$ cat config.mk
export PLATFORM = asap7
export DESIGN_NAME = cpu_step_controller
export DESIGN_NICKNAME = d
export VERILOG_FILES = /design/src/rtl/cpu_step_controller_pkg.sv /design/src/rtl/button_debounce.sv /design/src/rtl/cpu_step_controller.sv
export SDC_FILE = /design/constraint.sdc
export NUM_CORES = 1
export LEC_CHECK = 0
export BUFFER_PORTS_ARGS = -buffer_cell BUFx4_ASAP7_75t_R
export CAP_MARGIN = 20
export CELL_PAD_IN_SITES_DETAIL_PLACEMENT = 1
export CELL_PAD_IN_SITES_GLOBAL_PLACEMENT = 1
export CORE_ASPECT_RATIO = 1.2
export CORE_MARGIN = 0.5
export CORE_UTILIZATION = 42
export CORNER = TC
export CTS_BUF_LIST = BUFx4_ASAP7_75t_R
export DETAILED_ROUTE_END_ITERATION = 8
export MAX_ROUTING_LAYER = M5
export PLACE_DENSITY = 0.87
export SYNTH_ARGS = -nofsm -noshare
export SYNTH_HDL_FRONTEND = slang
export SYNTH_SLANG_ARGS = --single-unit
$ cat constraint.sdc
# times in ps, capacitances in fF
create_clock -name clk -period 260 [get_ports clk]
set_input_delay 39 -clock clk [delete_from_list [all_inputs] [get_ports clk]]
set_output_delay 39 -clock clk [all_outputs]
set_load 1 [all_outputs]
$ cat src/rtl/cpu_step_controller_pkg.sv
// Shared definitions for the CPU step controller: run-mode encodings and defaults.
// Latency: n/a (definitions only).
// Backpressure: n/a (definitions only).
package cpu_step_controller_pkg;

  // Encoding is visible on the mode output, so the values are fixed.
  typedef enum logic [1:0] {
    IDLE   = 2'd0,
    RUN    = 2'd1,
    STEP   = 2'd2,
    HALTED = 2'd3
  } mode_t;

  localparam int DEFAULT_DEBOUNCE_CYCLES = 16;
  localparam int DEFAULT_CNT_W           = 32;

endpackage

$ cat src/rtl/button_debounce.sv
// Button conditioner: 2-FF synchroniser, debounce counter, rising-edge press pulse.
// Latency: a raw edge stable for DEBOUNCE_CYCLES samples yields btn_press 2+DEBOUNCE_CYCLES+1 clks later.
// Backpressure: none; btn_press is a single-clk pulse per accepted press, holding gives one pulse.
//
// Ports:
//   clk       system clock
//   rst       synchronous active-high reset, clears synchroniser, counter and accepted level
//   btn_raw   raw asynchronous button level
//   btn_press one-clk pulse on each accepted rising level
module button_debounce
  import cpu_step_controller_pkg::*;
#(
  parameter int DEBOUNCE_CYCLES = DEFAULT_DEBOUNCE_CYCLES
) (
  input  logic clk,
  input  logic rst,
  input  logic btn_raw,
  output logic btn_press
);

  localparam int             CW   = $clog2(DEBOUNCE_CYCLES + 1);
  localparam logic [CW-1:0]  LAST = CW'(DEBOUNCE_CYCLES - 1);

  logic          syncMeta;
  logic          syncLevel;
  logic          level;
  logic          levelDly;
  logic [CW-1:0] stableCnt;

  always_ff @(posedge clk) begin
    if (rst) begin
      syncMeta  <= 1'b0;
      syncLevel <= 1'b0;
      level     <= 1'b0;
      levelDly  <= 1'b0;
      stableCnt <= '0;
      btn_press <= 1'b0;
    end else begin
      syncMeta  <= btn_raw;
      syncLevel <= syncMeta;

      // stableCnt counts consecutive samples that disagree with the accepted
      // level; any agreeing sample (a bounce back) restarts the count.
      if (syncLevel == level) begin
        stableCnt <= '0;
      end else if (stableCnt == LAST) begin
        level     <= syncLevel;
        stableCnt <= '0;
      end else begin
        stableCnt <= stableCnt + CW'(1);
      end

      levelDly  <= level;
      btn_press <= level & ~levelDly;
    end
  end

endmodule

$ cat src/rtl/cpu_step_controller.sv
// Turns the divider tick into the MIPS datapath instruction enable under run/step/halt control.
// Latency: cpu_en is combinational from tick_in (zero latency); mode updates one clk after a press pulse.
// Backpressure: none; every tick in RUN/STEP yields exactly one enable, ticks in other modes are dropped.
//
// Ports:
//   clk          system clock
//   rst          synchronous active-high reset
//   tick_in      one-clk enable pulse from the divider stage
//   run_btn      raw run/pause push-button
//   step_btn     raw single-step push-button
//   halt_in      core halt/exit level; parks the controller in HALTED until reset
//   cpu_en       datapath instruction enable
//   instr_count  number of cycles in which cpu_en was high (wraps silently)
//   mode         registered state encoding (IDLE/RUN/STEP/HALTED)
module cpu_step_controller
  import cpu_step_controller_pkg::*;
#(
  parameter int DEBOUNCE_CYCLES = DEFAULT_DEBOUNCE_CYCLES,
  parameter int CNT_W           = DEFAULT_CNT_W
) (
  input  logic             clk,
  input  logic             rst,
  input  logic             tick_in,
  input  logic             run_btn,
  input  logic             step_btn,
  input  logic             halt_in,
  output logic             cpu_en,
  output logic [CNT_W-1:0] instr_count,
  output logic [1:0]       mode
);

  mode_t state;
  mode_t stateNext;
  logic  runPress;
  logic  stepPress;

  button_debounce #(.DEBOUNCE_CYCLES(DEBOUNCE_CYCLES)) runDebounce (
    .clk       (clk),
    .rst       (rst),
    .btn_raw   (run_btn),
    .btn_press (runPress)
  );

  button_debounce #(.DEBOUNCE_CYCLES(DEBOUNCE_CYCLES)) stepDebounce (
    .clk       (clk),
    .rst       (rst),
    .btn_raw   (step_btn),
    .btn_press (stepPress)
  );

  always_ff @(posedge clk) begin
    if (rst) begin
      state <= IDLE;
    end else begin
      state <= stateNext;
    end
  end

  always_comb begin
    stateNext = state;
    // Enable uses the current state, so a pause landing on a tick cycle
    // still lets that tick through; the new state applies next cycle.
    cpu_en    = tick_in & ((state == RUN) | (state == STEP)) & ~halt_in & ~rst;

    if (state != HALTED && halt_in) begin
      stateNext = HALTED;
    end else begin
      case (state)
        IDLE: begin
          // Run has priority over a simultaneous step press.
          if (runPress) begin
            stateNext = RUN;
          end else if (stepPress) begin
            stateNext = STEP;
          end
        end
        RUN: begin
          if (runPress) begin
            stateNext = IDLE;
          end
        end
        STEP: begin
          // Leave on the tick that was just enabled; presses are ignored here.
          if (tick_in) begin
            stateNext = IDLE;
          end
        end
        HALTED: begin
          stateNext = HALTED;
        end
      endcase
    end
  end

  always_ff @(posedge clk) begin
    if (rst) begin
      instr_count <= '0;
    end else if (cpu_en) begin
      instr_count <= instr_count + CNT_W'(1);
    end
  end

  assign mode = state;

endmodule

==> results.yml, run 1 <==
synth:
  yosysTopAreaCell: "DFFHQNx1"
  yosys.area.top_type_share_pct: 43.5
  synth_comb_area_leader: "simple AND/OR/NAND/NOR gates"
  synth_cell_types: 22
  async_reset_ff_share_pct: 0
  synth_area_um2: 36.2
  ys_seq_elements: 54
  ys_seq_area_share_pct: 43.5
  synth-simple-area-share_pct: 30.0
  synth-xor-area-share_pct: 10.3
  yosys-top-cells-area: "DFFHQNx1 (44%), XNOR2x2 (7.1%), OR3x1 (6.5%)"
  syn_nets: 279
  synth_most_common_cell: "DFFHQNx1"
  synth-compound-area-share_pct: 8.83
  ys_warn_count: 1
  avgSynthCellArea_um2: 0.133
  synth_flop_cell: "DFFHQNx1"
  synth_fa_ha_area_share_pct: 0
  syn_inst: 273
  synth_common_cells: "DFFHQNx1 (54), INVx1 (42), OR3x1 (27)"
cts:
  clk_latency_ps: 59
  tritoncts: "built"
  cts-buffers-inserted: 5
  clk_pin_slew_ps: 29
  cts_sinks: 54
  htree_levels: 2
  cts_buffer_depth: 2
  root_buffer: "BUFx4"
drt:
  routed_via_density: 5.89
  drt_wl_total_um: 685
  dr.pass1.iters: 4
  wl_m4_um: 25
  route.layer.m2.wl_um: 283
  route.detailed.drc: 0
  antenna_left: 0
  wl_per_cell_um: 1.57
  drtIter0Drc: 38
  route.m3.wl_um: 353
  num_vias: 2563
  routed.top_layer: "M5"
setup_path:
  crit_fanout: 4
  end_kind: "flop"
  cp_common_cell: "OR3x1"
  worst_path_max_delay_cell: "DFFHQNx1"
  crit_path_start_kind: "flop"
  rr_startpoint: "mode[1]$_SDFFE_PP0P_"
  path_cells: "XNOR2x2, OR3x1, BUFx3, BUFx6f, OR5x1, OR3x1, AOI21x1"
  r2r_slack_ps: -31
  crit_required_ps: 306
  r2r-end: "instr_count[23]$_SDFFE_PP0P_"
  critical_path_class: "flop to flop"
  worst-path-buf-inv: 2
  crit_arrival_ps: 338
  crit_family: "simple AND/OR/NAND/NOR gates"
  rr_worst_depth: 7
  slowest_delay_ps: 61
sta:
  finalSetupViolations: 27
  fmax_ghz: 3.43
  drv_slew: 0
  tightest_slew_ps: 61.0
  holdWs_ps: 8.68
  post-route-period-util_pct: 112
  skew_ps: 3.56
  setup_ws_ps: -31.3
  setup_tns_ps: -488
  slew_headroom_pct: 80.9
  hold_viol_final: 0
  grt_setup_unrepaired: "true"
  finalCriticalPeriod_ps: 291
global_route:
  grt_max_degree: 29
  grt_pass1_vias: 2521
  grt_pass1_wl_um: 1120
  grt.total_usage_pct: 10.8
  global_route.overflow_total: 0
die:
  die-area_um2: 106
  start_util_pct: 43.0
  die_w_um: 9.47
  die_y_um: 11.2
  io_pins: 41
  core-area_um2: 84.2
  rows: 37
outcome:
  status: "complete, but fails checks"
  violations: "setup timing"
cells_and_area:
  fin_area_um2: 46.9
  drive_gt1_share_pct: 44.0
  area_delta_synth_final_pct: 29.7
  n_antenna_cell: 0
  nets: 366
  utilization_pct: 55.8
pwr:
  total_power_w: 0.000394
  switching_power_w: 0.0000911
  p_seq_share_pct: 62.6
  power_density_nw_per_um2: 8400
  clkPwrFrac_pct: 31.7
  comb_power_share_pct: 5.7
  switching_share_pct: 23.1
  p_int_w: 0.000303
  p_leak_nw: 52.7
  ir_drop_mv: 3.26
worst_hold_path:
  holdPathEnd: "mode[0]$_SDFFE_PP0P_"
  min_from: "halt_in"
  whs_path_depth: 2
  min_path_type: "input port to flop"
place:
  place.gp.congestion: 0.546
  dp_hpwl_um: 518
  dpl_cell_area_um2: 44.9
  portBuffers: 40
flow_run:
  maxCapViolCount: 0
registers in the layout (all words and copies together) (netlist names):
signal,count
runDebounce.stableCnt,5
runDebounce.syncLevel,1
runDebounce.levelDly,1
stepDebounce.btn_press,1
runDebounce.btn_press,1
runDebounce.level,1
stepDebounce.level,1
stepDebounce.syncLevel,1
runDebounce.syncMeta,1
stepDebounce.levelDly,1
stepDebounce.stableCnt,5
mode,2
stepDebounce.syncMeta,1
instr_count,32
worst max-delay path by stage:
stage / from / end / cells past startpoint
after global placement: instr_count[4]$_SDFFE_PP0P_ / instr_count[23]$_SDFFE_PP0P_ / 5
after detailed placement: instr_count[4]$_SDFFE_PP0P_ / instr_count[29]$_SDFFE_PP0P_ / 5
after CTS: mode[1]$_SDFFE_PP0P_ / instr_count[23]$_SDFFE_PP0P_ / 7
after floorplan: instr_count[5]$_SDFFE_PP0P_ / instr_count[27]$_SDFFE_PP0P_ / 6
after global routing: mode[0]$_SDFFE_PP0P_ / instr_count[13]$_SDFFE_PP0P_ / 7
final: mode[1]$_SDFFE_PP0P_ / instr_count[23]$_SDFFE_PP0P_ / 7
cell usage in the layout, fill, tap and decap left out:
cell      Yosys  layout
DFFHQNx1     54      54
BUFx4         0      45
BUFx3         1      42
INVx1        42      41
OR3x1        27      26
AND2x2       24      23
OR4x1        23      22
OAI21x1      17      17
AND3x1       17      17
XNOR2x2      16      16
OR2x2         9       9
AOI21x1       7       7
NOR2x1        6       6
BUFx6f        3       5
OR5x1         4       4
NAND2x1       4       4
XOR2x2        4       4
OA21x2        3       3
AND3x2        3       3
XNOR2x1       3       3
OR4x2         1       2
BUFx2         4       2
INVx3         0       1
OR3x2         0       1
AND2x4        0       1
AO21x1        1       1
INVx5         0       1
INVx2         0       1
kinds of logic after synthesis:
family	count (synthesis)
xor+xnor	23
simple gates	118
flops	54
buf+inv	50
compound gates	28
power by group through the flow:
stage | clock network [W] | logic [W] | registers, W
final | 0.000125 | 0.0000224 | 0.000247
after global routing | 0.000133 | 0.0000235 | 0.000247
after CTS | 0.000127 | 0.0000218 | 0.000247
after detailed placement | 0 | 0.0000212 | 0.000258
after global placement | 0 | 0.0000210 | 0.000258
after floorplan | 0 | 0.0000133 | 0.000258
through the flow:
stage | std cells | worst slack, ps
4_1_cts | 428 | -30.3
5_1_grt | 435 | -38.7
2_1_floorplan | 273 | -24.3
6_report | 435 | -31.3
3_5_place_dp | 415 | -21.0
3_3_place_gp | 415 | -16.9
routing by layer:
layer	vias to the layer above	track usage, %
M4	31	1.84
M7	-	-
M3	87	17.5
M2	1372	18.1
M6	0	-
M1	1073	-
M5	0	3.06
layout make-up:
type | count | area [um^2]
well taps | 74 | 2.16
inverters | 42 | 1.87
repair buffers | 88 | 8.53
flip-flops and latches | 54 | 15.7
fillers | 591 | 37.2
clock inverters | 2 | 0.160
clock buffers | 6 | 0.612
multi-input cells | 169 | 17.9
what timing repair did:
| action | 4_1_cts | 5_1_grt |
|---|---|---|
| endpoints found under the hold margin | 1 | 1 |
| setup buffers | 5 | 6 |
| endpoints found under the setup margin | 26 | 26 |
| gates resized for setup | 5 | 3 |
| hold buffers | 1 | 1 |
| pin swaps | 13 | 7 |
Note: power is estimated with default switching activity, not from simulation.
==> inputs of run 2 (changes only) <==
- SETUP_SLACK_MARGIN: default -> 2.0
==> run 2 against run 1 <==
- the run still ends with setup timing unresolved
- worst setup slack improved by 0.073 ps
- worst hold slack hardly changed
- final area did not move
- global-route usage did not move
- critical path depth is the same
- register-to-register slack about the same
- clock skew about the same
- core utilization did not move
==> results.yml, run 2 (synthesis results as in run 1) <==
setup_path:
  crit_path_start_kind: "flop"
  cp-startpoint: "mode[1]$_SDFFE_PP0P_"
  rr_startpoint: "mode[1]$_SDFFE_PP0P_"
  r2r_slack_ps: -31
  endpoint: "instr_count[23]$_SDFFE_PP0P_"
  end_kind: "flop"
  crit_required_ps: 306
  r2r-end: "instr_count[23]$_SDFFE_PP0P_"
  crit_arrival_ps: 337
  crit_fanout: 4
  rr_worst_depth: 7
  critical_path_class: "flop to flop"
global_route:
  grt_max_degree: 29
  grt_pass1_vias: 2525
  global_route.overflow_total: 0
  grt.total_usage_pct: 10.8
  grt_pass1_wl_um: 1120
pwr:
  comb_power_share_pct: 5.7
  power_density_nw_per_um2: 8400
  clkPwrFrac_pct: 31.7
  p_seq_share_pct: 62.6
  switching_share_pct: 23.1
  ir_drop_mv: 3.26
  switching_power_w: 0.0000910
  p_leak_nw: 52.7
  total_power_w: 0.000394
  p_int_w: 0.000303
cells_and_area:
  largest_reg_flops: 32
  mostFrequentLayoutCells: "DFFHQNx1 (54), BUFx4 (45), BUFx3 (42)"
  drive_gt1_share_pct: 44.0
  area_delta_synth_final_pct: 29.7
  nets: 366
  regMostFlops: "instr_count"
  largest_registers: "instr_count: 32 flops, runDebounce.stableCnt: 5 flops, stepDebounce.stableCnt: 5 flops"
  n_antenna_cell: 0
  fillCellCount: 591
  layout_commonest_cell: "DFFHQNx1"
  stdcell_count: 435
place:
  dp_hpwl_um: 518
  portBuffers: 40
  place.gp.congestion: 0.546
  numPlacedInstances: 415
drt:
  num_vias: 2568
  wl_per_cell_um: 1.57
  antenna_left: 0
  drt_wl_total_um: 685
  route.detailed.drc: 0
  dr.pass1.iters: 4
  routed_via_density: 5.90
  drtIter0Drc: 38
flow_run:
  maxCapViolCount: 0
sta:
  finalSetupViolations: 27
  drv_slew: 0
  setup_ws_ps: -31.3
  fmax_ghz: 3.43
  hold_viol_final: 0
  grt_setup_unrepaired: "true"
  slew_headroom_pct: 80.9
  setup_tns_ps: -488
  tightest_slew_ps: 61.0
  post-route-period-util_pct: 112
  finalCriticalPeriod_ps: 291
  skew_ps: 3.56
outcome:
  status: "complete, but fails checks"
  violations: "setup timing"
die:
  die-area_um2: 106
  die_w_um: 9.47
  io_pins: 41
  rows: 37
  core-area_um2: 84.2
  die_y_um: 11.2
  start_util_pct: 43.0
cts:
  clk_latency_ps: 59
  cts_sinks: 54
  cts-buffers-inserted: 5
  tritoncts: "built"
  root_buffer: "BUFx4"
  htree_levels: 2
  clk_pin_slew_ps: 29
  cts_buffer_depth: 2
worst_hold_path:
  min_path_type: "input port to flop"
run 2: power by group through the flow:
stage                     sequential (W)  combinational (W)  clock (W)
after floorplan                 0.000258          0.0000133          0
after global placement          0.000258          0.0000210          0
after detailed placement        0.000258          0.0000212          0
after CTS                       0.000247          0.0000218   0.000127
after global routing            0.000247          0.0000235   0.000133
final                           0.000247          0.0000224   0.000125
run 2: routing by layer:
layer / GRT usage [%] / vias to the layer above / wire, um
M5: 3.06 / 0 / 23
M7: - / - / 0
M2: 18.1 / 1379 / 283
M3: 17.5 / 85 / 352
M6: - / 0 / 0
M1: - / 1073 / -
M4: 1.84 / 31 / 25
run 2: how the worst min path moves through the flow:
stage,startpoint,endpoint,depth (start not counted),slack [ps]
final,halt_in,mode[0]$_SDFFE_PP0P_,2,9
after global routing,halt_in,mode[0]$_SDFFE_PP0P_,2,5
after CTS,step_btn,stepDebounce.syncMeta$_SDFF_PP0_,2,0.9
after detailed placement,runDebounce.syncMeta$_SDFF_PP0_,runDebounce.syncLevel$_SDFF_PP0_,1,50
after global placement,runDebounce.syncMeta$_SDFF_PP0_,runDebounce.syncLevel$_SDFF_PP0_,1,49
after floorplan,run_btn,runDebounce.syncMeta$_SDFF_PP0_,1,45
run 2: stage by stage:
stage	utilization, %	hold slack [ps]	instance area [um^2]	setup WS, ps
global placement	53.3	49.0	44.9	-16.9
CTS	54.9	0.929	46.2	-30.3
finish	55.8	8.68	46.9	-31.3
global route	55.8	5.08	46.9	-38.7
floorplan	-	45.0	36.2	-24.3
detailed placement	53.3	49.6	44.9	-21.0
run 2: layout make-up:
cell class	count	area [um^2]	area share, %
clock inverter	2	0.160	0.342
clock buffer	6	0.612	1.30
multi-input combinational	169	17.9	38.1
timing repair buffer	88	8.53	18.2
inverter	42	1.87	3.98
sequential	54	15.7	33.6
tap	74	2.16	4.60
run 2: repair_timing:
item | CTS | global route
setup endpoints to repair | 27 | 27
pin swaps | 13 | 8
resized for setup | 5 | 3
setup buffers | 5 | 6
hold endpoints to repair | 1 | 1
hold buffers | 1 | 1
run 2: worst max-delay path, stage by stage, from the launching register on:
cell      delay, ps
DFFHQNx1         61
XNOR2x2          40
OR3x1            33
BUFx3            22
BUFx6f           17
OR5x1            54
OR3x1            37
AOI21x1          12
